## config.mk

```make
export PLATFORM = ihp-sg13g2
export DESIGN_NAME = distance_eval_scheduler
export DESIGN_NICKNAME = d
export VERILOG_FILES = /design/src/rtl/distance_eval_scheduler_pkg.sv /design/src/rtl/distance_eval_scheduler_rr_arbiter.sv /design/src/rtl/distance_eval_scheduler.sv
export SDC_FILE = /design/constraint.sdc
export NUM_CORES = 1
export LEC_CHECK = 0
export BUFFER_PORTS_ARGS = -buffer_cell sg13g2_buf_2
export CAP_MARGIN = 20
export CORE_ASPECT_RATIO = 2
export CORE_UTILIZATION = 40
export DETAILED_ROUTE_END_ITERATION = 6
export PLACE_DENSITY = 0.77
export SETUP_SLACK_MARGIN = 0.05
export SLEW_MARGIN = 20
export SYNTH_ARGS = -nofsm -noshare
export SYNTH_HDL_FRONTEND = slang
export SYNTH_HIERARCHICAL = 1
export SYNTH_SLANG_ARGS = --single-unit
```

## constraint.sdc

```tcl
create_clock -name clk -period 4.9 [get_ports clk]
set_clock_uncertainty 0.2 [all_clocks]
set_input_delay 0.735 -clock clk [delete_from_list [all_inputs] [get_ports clk]]
set_output_delay 0.735 -clock clk [all_outputs]
set_load 0.05 [all_outputs]
```

## src/rtl/distance_eval_scheduler_pkg.sv

```systemverilog
// Shared types and constants for the distance evaluator scheduler.
// Optional best-result tracking is enabled by defining BEST_TRACK_EN.
package gbr_sched_pkg;

  typedef enum logic [1:0] {
    IDLE   = 2'd0,
    LAUNCH = 2'd1,
    WAIT   = 2'd2,
    RESP   = 2'd3
  } sched_state_e;

  localparam int DIST_W_DEF  = 12;
  localparam int ROUTE_W_DEF = 150;

  // Distance reported when the evaluator never answers.
  localparam logic [DIST_W_DEF-1:0] DIST_TIMEOUT = '1;

endpackage

```

## src/rtl/distance_eval_scheduler_rr_arbiter.sv

```systemverilog
// Combinational round-robin pick: first set request after rr_ptr, wrapping.
module rr_arbiter #(
  parameter int N_REQ = 4,
  localparam int IDX_W = (N_REQ > 1) ? $clog2(N_REQ) : 1
) (
  input  logic [N_REQ-1:0] req,
  input  logic [IDX_W-1:0] rr_ptr,
  output logic [IDX_W-1:0] grant_idx,
  output logic             grant_vld
);

  logic [IDX_W-1:0] cand;

  // Walk from the farthest slot back to the nearest so the nearest set bit wins.
  always_comb begin
    grant_idx = '0;
    grant_vld = 1'b0;
    cand      = '0;
    for (int k = N_REQ; k >= 1; k--) begin
      cand = IDX_W'((int'(rr_ptr) + k) % N_REQ);
      if (req[cand]) begin
        grant_idx = cand;
        grant_vld = 1'b1;
      end
    end
  end

endmodule

```

## src/rtl/distance_eval_scheduler.sv

```systemverilog
// Shares one route-distance evaluator among N_REQ requesters, round-robin.
// Define BEST_TRACK_EN to add the best-distance tracker ports and logic.
//
// Handshake: req is a level held by the requester; the scheduler answers
// with a one-cycle one-hot ack carrying dist_out/dist_err. Towards the
// evaluator, eval_start is a one-cycle pulse and eval_done a one-cycle
// strobe qualifying eval_dist; only one evaluation is ever outstanding.
module distance_eval_scheduler
  import gbr_sched_pkg::*;
#(
  parameter int N_REQ       = 4,
  parameter int ROUTE_W     = ROUTE_W_DEF,
  parameter int DIST_W      = DIST_W_DEF,
  parameter int TIMEOUT_CYC = 64,
  localparam int IDX_W = (N_REQ > 1) ? $clog2(N_REQ) : 1
) (
  input  logic                     clk,
  input  logic                     rst,
  input  logic [N_REQ-1:0]         req,
  input  logic [N_REQ*ROUTE_W-1:0] route_flat,
  output logic [N_REQ-1:0]         ack,
  output logic [DIST_W-1:0]        dist_out,
  output logic                     dist_err,
  output logic                     busy,
  output logic                     eval_start,
  output logic [ROUTE_W-1:0]       eval_route,
  input  logic                     eval_done,
  input  logic [DIST_W-1:0]        eval_dist,
  output sched_state_e             state_dbg
`ifdef BEST_TRACK_EN
  ,
  input  logic                     best_clr,
  output logic [DIST_W-1:0]        best_dist,
  output logic [IDX_W-1:0]         best_idx,
  output logic                     best_valid
`endif
);

  localparam int CNT_W = (TIMEOUT_CYC > 1) ? $clog2(TIMEOUT_CYC) : 1;

  sched_state_e     state_q, state_d;
  logic [IDX_W-1:0] idx_q, idx_d;
  logic [IDX_W-1:0] rr_ptr_q, rr_ptr_d;
  logic [ROUTE_W-1:0] route_q, route_d;
  logic [CNT_W-1:0] cnt_q, cnt_d;
  logic [DIST_W-1:0] dist_q, dist_d;
  logic             err_q, err_d;

  logic [IDX_W-1:0]   grant_idx;
  logic               grant_vld;
  logic [ROUTE_W-1:0] route_sel;

  rr_arbiter #(.N_REQ(N_REQ)) u_arb (
    .req       (req),
    .rr_ptr    (rr_ptr_q),
    .grant_idx (grant_idx),
    .grant_vld (grant_vld)
  );

  always_comb begin
    route_sel = '0;
    for (int i = 0; i < N_REQ; i++) begin
      if (grant_idx == IDX_W'(i)) route_sel = route_flat[i*ROUTE_W +: ROUTE_W];
    end
  end

  always_ff @(posedge clk) begin
    if (rst) begin
      state_q  <= IDLE;
      idx_q    <= '0;
      rr_ptr_q <= IDX_W'(N_REQ - 1);
      route_q  <= '0;
      cnt_q    <= '0;
      dist_q   <= '0;
      err_q    <= 1'b0;
    end else begin
      state_q  <= state_d;
      idx_q    <= idx_d;
      rr_ptr_q <= rr_ptr_d;
      route_q  <= route_d;
      cnt_q    <= cnt_d;
      dist_q   <= dist_d;
      err_q    <= err_d;
    end
  end

  always_comb begin
    state_d  = state_q;
    idx_d    = idx_q;
    rr_ptr_d = rr_ptr_q;
    route_d  = route_q;
    cnt_d    = cnt_q;
    dist_d   = dist_q;
    err_d    = err_q;
    case (state_q)
      IDLE: begin
        if (grant_vld) begin
          idx_d    = grant_idx;
          rr_ptr_d = grant_idx;
          route_d  = route_sel;
          state_d  = LAUNCH;
        end
      end
      LAUNCH: begin
        cnt_d   = '0;
        state_d = WAIT;
      end
      WAIT: begin
        cnt_d = cnt_q + CNT_W'(1);
        // A done on the final timeout cycle still delivers a valid result.
        if (eval_done) begin
          dist_d  = eval_dist;
          err_d   = 1'b0;
          state_d = RESP;
        end else if (cnt_q == CNT_W'(TIMEOUT_CYC - 1)) begin
          dist_d  = '1;
          err_d   = 1'b1;
          state_d = RESP;
        end
      end
      RESP: begin
        state_d = IDLE;
      end
      default: state_d = IDLE;
    endcase
  end

  always_comb begin
    ack        = '0;
    busy       = (state_q != IDLE);
    eval_start = (state_q == LAUNCH);
    if (state_q == RESP) ack = N_REQ'(1) << idx_q;
  end

  assign eval_route = route_q;
  assign dist_out   = dist_q;
  assign dist_err   = err_q;
  assign state_dbg  = state_q;

`ifdef BEST_TRACK_EN
  logic [DIST_W-1:0] best_dist_q, best_dist_d;
  logic [IDX_W-1:0]  best_idx_q, best_idx_d;
  logic              best_valid_q, best_valid_d;

  always_ff @(posedge clk) begin
    if (rst) begin
      best_dist_q  <= '1;
      best_idx_q   <= '0;
      best_valid_q <= 1'b0;
    end else begin
      best_dist_q  <= best_dist_d;
      best_idx_q   <= best_idx_d;
      best_valid_q <= best_valid_d;
    end
  end

  // Strict less-than keeps the earlier requester on a tie.
  always_comb begin
    best_dist_d  = best_dist_q;
    best_idx_d   = best_idx_q;
    best_valid_d = best_valid_q;
    if (best_clr) begin
      best_dist_d  = '1;
      best_idx_d   = '0;
      best_valid_d = 1'b0;
    end else if (state_q == RESP && !err_q &&
                 (!best_valid_q || dist_q < best_dist_q)) begin
      best_dist_d  = dist_q;
      best_idx_d   = idx_q;
      best_valid_d = 1'b1;
    end
  end

  assign best_dist  = best_dist_q;
  assign best_idx   = best_idx_q;
  assign best_valid = best_valid_q;
`endif

endmodule

```

==> flow_metrics.env, run 1 <==
export IMPL_detail_route_wl_per_cell_um=35.5
export IMPL_placed_cells=1827
export IMPL_syn_mean_instance_area_um2=24.1
export IMPL_arrival_ps=2730
export IMPL_postCtsSetupBuffers=0
export IMPL_max_clock_freq_mhz=363
export IMPL_post_route_period_util_pct=56.2
export IMPL_holdCritPathClass="flip-flop to flip-flop"
export IMPL_compound_gate_fraction_of_synth_area_pct=11.8
export IMPL_layout_cells_non_filler=1891
export IMPL_max_cap_viols=0
export IMPL_synthesis_yosys_warnings=4
export IMPL_critPathRequiredTime_ps=4880
export IMPL_nWellTaps=0
export IMPL_post_route_cells_drive_above_1_share_pct=44.9
export IMPL_violations_in_the_final_reports="fanout limit"
export IMPL_die_area_um2=67900
export IMPL_floorplan_die_height_um=352
export IMPL_post_cts_resize_count=0
export IMPL_setup_total_negative_slack_ps=0
export IMPL_grt_max_degree=17
export IMPL_setup_worst_path_class="primary input to flip-flop"
export IMPL_grt_pass1_wl_mm=92.3
export IMPL_clk_path_buf_depth=3
export IMPL_timing_final_max_slew_violations=0
export IMPL_synthDominantAreaCellType="sg13g2_dfrbpq_1"
export IMPL_core_rowCount=83
export IMPL_port_buffer_count=789
export IMPL_clock_tree_from_tritoncts="built"
export IMPL_cts_root_buf="sg13g2_buf_16"
export IMPL_tightest_slew_ps=604
export IMPL_path_clk_slew_ps=20
export IMPL_critical_path_slowest_cell="sg13g2_o21ai_1"
export IMPL_fanout_violations=1
export IMPL_clock_sinks=175
export IMPL_p_leak_nw=1470
export IMPL_setup_ws_ps=2140
export IMPL_crit_path_end_kind="flip-flop"
export IMPL_synthMostInstantiatedCell="sg13g2_dfrbpq_1"
export IMPL_dominant_combinational_cell_family_by_area_after_synthesis="multiplexers"
export IMPL_worstPathCellList="buf_2, nor2b_1, a21oi_1, o21ai_1, buf_2, buf_2, buf_1, buf_2, mux4_1, a21o_1"
export IMPL_run_status="finished with violations"
export IMPL_holdBufCountCts=0
export IMPL_vdd_drop_max_mv=2.56
export IMPL_synth_cells=832
export IMPL_number_of_global_route_vias_before_repair=11106
export IMPL_ys_top_cells_by_count="sg13g2_dfrbpq_1 (175), sg13g2_and2_1 (152), sg13g2_a21o_1 (150), sg13g2_mux4_1 (150), sg13g2_a21oi_1 (28)"
export IMPL_synthesis_to_layout_area_growth_pct=50.7
export IMPL_grt_util_all_layers_pct=12.4
export IMPL_layout_nets=2497
export IMPL_timing_critical_path_from_type="primary input"
export IMPL_detailedPlace_worstSlack_ps=1740
export IMPL_synth_mux_area_fraction_pct=28.6
export IMPL_worst_path_max_fanout=8
export IMPL_initial_utilization_pct=40.5
export IMPL_register_to_register_setup_slack_ps=2420
export IMPL_pwr_density_cell_nw_per_um2=193
export IMPL_synthSimpleGateAreaFrac_pct=9.26
export IMPL_finalHoldViolCount=0
export IMPL_tritoncts_num_buffers=49
export IMPL_most_frequent_cell_on_the_critical_path="sg13g2_buf_2"
export IMPL_synth_area_um2=20000
export IMPL_route_detailed_vias_per_inst=5.63
export IMPL_clk_latency_ps=290
export IMPL_overflow=0
export IMPL_place_detailed_hpwl_mm=58.2
export IMPL_antenna_left=0
export IMPL_setup_viol=0
export IMPL_synth_seq_cells=175
export IMPL_gp_routability_congestion=0.678
export IMPL_min_period_ps=2760
export IMPL_firstDrtPassIters=5
export IMPL_antenna_cells=0
export IMPL_die_w_um=193
export IMPL_routed_wl_mm=67.1
export IMPL_cts_htree_levels=5
export IMPL_relSlewSlack_pct=75.9
export IMPL_synth_distinct_cells=31
export IMPL_floorplan_core_area_um2=49500
export IMPL_synth_top_area_share_pct=42.8
export IMPL_postSynth_topFlopCell="sg13g2_dfrbpq_1"
export IMPL_grt_antenna_before_repair=0
export IMPL_drc=0
export IMPL_rsz0062_at_grt="no"
export IMPL_worst_path_largest_cell_delay_ps=480
export IMPL_drt_iter0_markers=582
export IMPL_post_synth_main_area_contributors="sg13g2_dfrbpq_1 (43%), sg13g2_mux4_1 (29%), sg13g2_a21o_1 (9.5%)"
export IMPL_synth_xor_area_share_pct=0.0724
export IMPL_ys_seq_area_share_pct=42.8
export IMPL_via_count=10647
export IMPL_io_pins=790
==> per-layer routing <==
layer	global-route usage (%)	vias up	wire, µm
Metal1	-	5373	-
Metal2	29.5	4986	33200
Metal3	20.2	288	31500
Metal4	0.561	0	2290
Metal5	0	-	0
==> worst paths after layout <==
check | start | end | depth (start not counted)
setup reg to reg | rr_ptr_q[1] | eval_route[49] | 9
hold / removal | dist_out[6] | dist_out[6] | 2
setup / recovery | req[3] | eval_route[49] | 10
hold reg to reg | dist_out[6] | dist_out[6] | 2
==> report_power, final <==
| part | switching [mW] | internal [mW] |
|---|---|---|
| logic | 0.792 | 0.751 |
| clock network | 0.561 | 1.46 |
| registers | 0.0671 | 2.20 |
==> registers in the layout, indices dropped and copies added, names as in the netlist <==
name,count
eval_route,150
cnt_q,6
dist_out,12
dist_err,1
rr_ptr_q,2
state_dbg,2
idx_q,2
==> layout by cell type (no fill, tap or decap), types with 2 or more instances in the layout <==
| master | instances |
|---|---|
| sg13g2_nor2_1 | 6 |
| sg13g2_a21oi_1 | 28 |
| sg13g2_inv_1 | 38 |
| sg13g2_nand4_1 | 3 |
| sg13g2_a21o_1 | 150 |
| sg13g2_tiehi | 175 |
| sg13g2_buf_2 | 795 |
| sg13g2_nor2b_1 | 5 |
| sg13g2_and3_1 | 2 |
| sg13g2_nand2_1 | 9 |
| sg13g2_buf_16 | 49 |
| sg13g2_dfrbpq_1 | 175 |
| sg13g2_nand2b_1 | 3 |
| sg13g2_nor2_2 | 2 |
| sg13g2_nor3_1 | 4 |
| sg13g2_nand3_1 | 9 |
| sg13g2_o21ai_1 | 21 |
| sg13g2_and2_1 | 152 |
| sg13g2_buf_1 | 103 |
| sg13g2_mux4_1 | 150 |
| sg13g2_nor4_1 | 3 |
==> through the flow <==
step | hold slack, ps | cell area, µm² | power (mW) | utilization, %
2_1_floorplan | 99.0 | 21300 | 3.38 | -
3_3_place_gp | 76.3 | 27900 | 3.79 | 56.3
3_5_place_dp | 80.8 | 27900 | 3.82 | 56.3
4_1_cts | 87.3 | 30200 | 5.84 | 61.0
5_1_grt | 101 | 30200 | 6.00 | 61.0
6_report | 84.5 | 30200 | 5.83 | 61.0
==> critical path: cells and delay by family <==
family | cells | cell delay, ps
AO/OA/AOI/OAI | 3 | 650
buffers and inverters | 5 | 930
multiplexers | 1 | 280
AND/OR/NAND/NOR | 1 | 130
==> kinds of logic (layout without fill, tap and decap cells) <==
kind of cell | Yosys count | count (layout)
XOR/XNOR | 1 | 1
other | 1 | 175
multiplexers | 151 | 151
buffers and inverters | 101 | 986
AO/OA/AOI/OAI | 200 | 200
AND/OR/NAND/NOR | 203 | 203
flip-flops | 175 | 175
==> area by class of cell <==
cell class	instances	area, µm²
clock inverters	15	81.6
clock buffers	49	2220
multi-input cells	555	9960
flip-flops and latches	175	8570
tie cells	175	1270
inverters	23	125
fillers	2445	19300
repair buffers	899	7970
Note: power is estimated with default switching activity, not from simulation.
==> inputs of run 2 (changes only) <==
==> constraint.sdc (replaced) <==
create_clock -name clk -period 2.6 [get_ports clk]
set_clock_uncertainty 0.2 [all_clocks]
set_input_delay 0.39 -clock clk [delete_from_list [all_inputs] [get_ports clk]]
set_output_delay 0.39 -clock clk [all_outputs]
set_load 0.05 [all_outputs]
==> run 2 against run 1 <==
Flip-flop and latch count is the same. Critical path type is now flip-flop to flip-flop. Wire length is 1.7% higher. Hold slack worse by 0.62 ps. Sequential power rose by 89%. Critical endpoint is now eval_route[140]. Clock power rose by 88%. Largest cell class unchanged. Count of clock-buffer cells in the layout stayed put. Total power rose by 89%. The flow still finishes with violations (fanout limit). Largest power group unchanged. Sequential share of layout area shrank 0.24 points.
==> flow_metrics.env, run 2 (synthesis results as in run 1) <==
export IMPL_core_rowCount=83
export IMPL_gp_routability_congestion=0.701
export IMPL_tightest_slew_ps=402
export IMPL_cts_htree_levels=5
export IMPL_die_area_um2=67900
export IMPL_grt_pass1_wl_mm=94.3
export IMPL_timing_final_max_slew_violations=0
export IMPL_io_pins=790
export IMPL_nWellTaps=0
export IMPL_worst_path_max_fanout=8
export IMPL_via_count=10715
export IMPL_floorplan_die_height_um=352
export IMPL_detail_route_wl_per_cell_um=35.8
export IMPL_p_leak_nw=1460
export IMPL_worstPathCellList="nand2b_1, a21oi_1, o21ai_1, buf_8, buf_2, buf_2, mux4_1, a21o_1"
export IMPL_layout_nets=2514
export IMPL_pwr_density_cell_nw_per_um2=362
export IMPL_post_cts_resize_count=0
export IMPL_grt_antenna_before_repair=0
export IMPL_post_route_cells_drive_above_1_share_pct=45.6
export IMPL_run_status="finished with violations"
export IMPL_post_route_period_util_pct=74.8
export IMPL_mostFrequentLayoutCell="sg13g2_buf_2"
export IMPL_setup_worst_path_class="flip-flop to flip-flop"
export IMPL_path_clk_slew_ps=20
export IMPL_timing_critical_path_from_type="flip-flop"
export IMPL_antenna_left=0
export IMPL_antenna_cells=0
export IMPL_arrival_ps=1920
export IMPL_firstDrtPassIters=4
export IMPL_drc=0
export IMPL_fanout_violations=1
export IMPL_overflow=0
export IMPL_place_detailed_hpwl_mm=59.1
export IMPL_initial_utilization_pct=40.5
export IMPL_routed_wl_mm=68.2
export IMPL_holdCritPathClass="flip-flop to flip-flop"
export IMPL_grt_util_all_layers_pct=12.6
export IMPL_worst_path_largest_cell_delay_ps=270
export IMPL_drt_iter0_markers=556
export IMPL_critical_path_slowest_cell="sg13g2_mux4_1"
export IMPL_clock_sinks=175
export IMPL_finish_utilization_pct=61.5
export IMPL_postCtsSetupBuffers=0
export IMPL_largest_register_ff_count=150
export IMPL_clk_path_buf_depth=3
export IMPL_port_buffer_count=789
export IMPL_grt_max_degree=17
export IMPL_die_w_um=193
export IMPL_max_clock_freq_mhz=514
export IMPL_crit_path_end_kind="flip-flop"
export IMPL_relSlewSlack_pct=84.0
export IMPL_clk_latency_ps=290
export IMPL_rsz0062_at_grt="no"
export IMPL_route_detailed_vias_per_inst=5.62
export IMPL_min_period_ps=1940
export IMPL_setup_viol=0
export IMPL_cts_root_buf="sg13g2_buf_16"
export IMPL_holdBufCountCts=0
export IMPL_clock_tree_from_tritoncts="built"
export IMPL_synthesis_to_layout_area_growth_pct=52.0
export IMPL_setup_total_negative_slack_ps=0
export IMPL_critPathRequiredTime_ps=2570
export IMPL_violations_in_the_final_reports="fanout limit"
export IMPL_max_cap_viols=0
export IMPL_most_frequent_cell_on_the_critical_path="sg13g2_buf_2"
export IMPL_tritoncts_num_buffers=49
export IMPL_vdd_drop_max_mv=5.75
export IMPL_layout_common_cells="sg13g2_buf_2 (808), sg13g2_dfrbpq_1 (175), sg13g2_tiehi (175)"
export IMPL_finalHoldViolCount=0
export IMPL_report_power_total_mw=11.0
export IMPL_number_of_global_route_vias_before_repair=11386
export IMPL_floorplan_core_area_um2=49500
run 2: stage by stage:
| step | hold slack (ps) | cells | area [µm²] | setup WS (ps) |
|---|---|---|---|---|
| detailed placement | 79.9 | 1844 | 28200 | 391 |
| global placement | 76.7 | 1844 | 28200 | 355 |
| finish | 83.9 | 1908 | 30500 | 656 |
| floorplan | 99.0 | 1006 | 21300 | 759 |
| global route | 31.3 | 1908 | 30500 | 493 |
| CTS | 27.0 | 1908 | 30500 | 576 |
run 2: metal layers:
layer   part of all wire, %  track usage, %  routed length, µm
Metal5                0.038               0                 26
Metal4                  3.9           0.777               2690
Metal3                   47            20.6              32000
Metal2                   49            29.9              33500
run 2: critical path: cells and delay by family (launching register included):
kind,cells,cell delay [ps]
AO/OA/AOI/OAI,3,410
buffers and inverters,3,600
flip-flops,1,240
multiplexers,1,270
AND/OR/NAND/NOR,1,100
run 2: power breakdown:
group          switching [mW]  total (mW)  internal, mW
sequential              0.128        4.28          4.15
clock                    1.06        3.80          2.75
combinational            1.50        2.95          1.45
run 2: cell type report:
type,instances,area [µm²]
fillers,2408,19100
multi-input cells,555,9960
flip-flops and latches,175,8570
repair buffers,916,8230
clock buffers,49,2220
tie cells,175,1270
inverters,23,125
clock inverters,15,81.6
run 2: final timing paths:
check / start / end / slack, ps / cells after the start
setup reg to reg: rr_ptr_q[1] / eval_route[140] / 660 / 8
setup / recovery: rr_ptr_q[1] / eval_route[140] / 660 / 8
hold reg to reg: dist_out[4] / dist_out[4] / 80 / 2
hold / removal: dist_out[4] / dist_out[4] / 80 / 2
==> inputs of run 3 (changes only) <==
--- a/config.mk
+++ b/config.mk
@@ -10,7 +10,7 @@
 export CORE_ASPECT_RATIO = 2
 export CORE_UTILIZATION = 40
 export DETAILED_ROUTE_END_ITERATION = 6
-export PLACE_DENSITY = 0.77
+export PLACE_DENSITY = 0.8
 export SETUP_SLACK_MARGIN = 0.05
 export SLEW_MARGIN = 20
 export SYNTH_ARGS = -nofsm -noshare
==> constraint.sdc (replaced) <==
create_clock -name clk -period 1.75 [get_ports clk]
set_clock_uncertainty 0.2 [all_clocks]
set_input_delay 0.2625 -clock clk [delete_from_list [all_inputs] [get_ports clk]]
set_output_delay 0.2625 -clock clk [all_outputs]
set_load 0.05 [all_outputs]
==> run 3 against run 2 <==
The run still ends with fanout limit unresolved. Critical path type unchanged. Non-clock buffer count up 39. Wire length up 8.5%. Sequential share of layout area down 1.1 points. Combinational power up 63%. Critical endpoint is now eval_route[114]. Die area unchanged.
==> flow_metrics.env, run 3 (synthesis results as in run 1) <==
export IMPL_run_status="finished with violations"
export IMPL_violations_in_the_final_reports="fanout limit"
export IMPL_min_period_ps=1640
export IMPL_routed_wl_mm=74.0
export IMPL_worstPathCellList="nand2b_1, a21oi_2, o21ai_1, buf_8, buf_8, buf_8, mux4_1, a21o_1"
export IMPL_finalInstanceArea_um2=31700
export IMPL_post_route_cells_drive_above_1_share_pct=47.8
export IMPL_metal4RoutedLength_mm=3.96
export IMPL_die_w_um=193
export IMPL_antenna_cells=0
export IMPL_nWellTaps=0
export IMPL_port_buffer_count=789
export IMPL_hold_ws_ps=73.4
export IMPL_setup_total_negative_slack_ps=0
export IMPL_clk_path_buf_depth=3
export IMPL_fanout_violations=1
export IMPL_holdCritPathClass="primary input to flip-flop"
export IMPL_placed_cells=1867
export IMPL_cts_htree_levels=5
export IMPL_core_rowCount=83
export IMPL_vdd_drop_max_mv=4.46
export IMPL_detailed_place_area_um2=29000
export IMPL_initial_utilization_pct=40.5
export IMPL_tritoncts_num_buffers=49
export IMPL_critical_path_slowest_cell="sg13g2_mux4_1"
export IMPL_p_leak_nw=1430
export IMPL_io_pins=790
export IMPL_floorplan_die_height_um=352
export IMPL_critPathRequiredTime_ps=1720
export IMPL_relSlewSlack_pct=89.6
export IMPL_routed_wl_metal3_mm=32.9
export IMPL_firstDrtPassIters=5
export IMPL_tightest_slew_ps=261
export IMPL_crit_buf_inv=3
export IMPL_detail_route_wl_per_cell_um=38.0
export IMPL_setup_ws_ps=112
export IMPL_clock_tree_from_tritoncts="built"
export IMPL_seqCellArea_um2=8570
export IMPL_max_cap_viols=0
export IMPL_layout_nets=2553
export IMPL_largest_register_ff_count=150
export IMPL_via_count=11325
export IMPL_drt_iter0_markers=755
export IMPL_timing_critical_path_from_type="flip-flop"
export IMPL_gp_routability_congestion=0.704
export IMPL_rsz0062_at_grt="yes"
export IMPL_max_clock_freq_mhz=611
export IMPL_grt_antenna_before_repair=0
export IMPL_finish_utilization_pct=64.1
export IMPL_synthesis_to_layout_area_growth_pct=58.4
export IMPL_most_frequent_cell_on_the_critical_path="sg13g2_buf_8"
export IMPL_detailedPlace_worstSlack_ps=-336
export IMPL_metal2Wirelength_mm=37.2
export IMPL_antenna_left=0
export IMPL_path_delay_family="compound AO/OA/AOI/OAI gates"
export IMPL_overflow=0
export IMPL_cts_root_buf="sg13g2_buf_16"
export IMPL_drc=0
export IMPL_post_route_period_util_pct=93.6
export IMPL_grt_max_degree=17
export IMPL_worst_path_largest_cell_delay_ps=300
export IMPL_layout_cells_non_filler=1947
export IMPL_clk_latency_ps=300
export IMPL_pwr_density_cell_nw_per_um2=530
export IMPL_worst_path_max_fanout=6
export IMPL_timing_final_max_slew_violations=0
export IMPL_n_fill_cell=2273
export IMPL_clock_sinks=175
export IMPL_grt_pass1_wl_mm=101
export IMPL_arrival_ps=1610
export IMPL_die_area_um2=67900
export IMPL_setup_worst_path_class="flip-flop to flip-flop"
export IMPL_crit_path_end_kind="flip-flop"
export IMPL_setup_viol=0
export IMPL_number_of_global_route_vias_before_repair=11739
export IMPL_path_clk_slew_ps=20
export IMPL_place_detailed_hpwl_mm=61.1
export IMPL_grt_util_all_layers_pct=13.7
export IMPL_route_detailed_vias_per_inst=5.82
export IMPL_multiInputGateArea_um2=10000
export IMPL_report_power_total_mw=16.8
export IMPL_layout_common_cells="sg13g2_buf_2 (813), sg13g2_tiehi (175), sg13g2_dfrbpq_1 (174)"
export IMPL_finalHoldViolCount=0
export IMPL_floorplan_core_area_um2=49500
export IMPL_mostFrequentLayoutCell="sg13g2_buf_2"
## run 3: cell count changes in the layout (fill, tap and decap cells not counted), moves of 5 or more
cell,change
sg13g2_buf_8,+29
sg13g2_buf_2,+5
sg13g2_buf_1,-27
sg13g2_buf_4,+12
sg13g2_buf_16,+7
sg13g2_dlygate4sd3_1,+13
## run 3: timing repair
action                                 4_1_cts  5_1_grt
setup buffers                                0        4
pin swaps                                    0        3
hold buffers                                13        0
resized for setup                            3       21
endpoints found under the hold margin       15        0
setup endpoints to repair                   24       78
## run 3: path summary, 6_finish.rpt
path | cells after the start | startpoint | slack, ps | to
max | 8 | rr_ptr_q[1] | 110 | eval_route[114]
min | 3 | eval_done | 70 | state_dbg[0]
max reg2reg | 8 | rr_ptr_q[1] | 110 | eval_route[114]
min reg2reg | 2 | dist_out[4] | 90 | dist_out[4]
## run 3: per-layer routing
layer	part of all wire, %	track usage (%)
Metal2	50	33.4
Metal3	44	21.0
Metal4	5.4	1.49
Metal5	0.0068	0
## run 3: power by group
part | internal (mW) | total, mW | switching (mW)
clock | 4.08 | 5.66 | 1.58
sequential | 6.16 | 6.36 | 0.200
combinational | 2.44 | 4.80 | 2.36
## run 3: layout make-up
type                       count  area share (%)
multi-input combinational    555            31.5
timing repair buffer         955            29.8
inverter                      23           0.400
clock inverter                15           0.257
sequential                   175            27.0
tie                          175            4.00
clock buffer                  49            7.00
## run 3: tightest hold or removal path, stage by stage
cell           delay, ps
sg13g2_buf_2          70
sg13g2_nor3_1        130
sg13g2_nor4_1         70
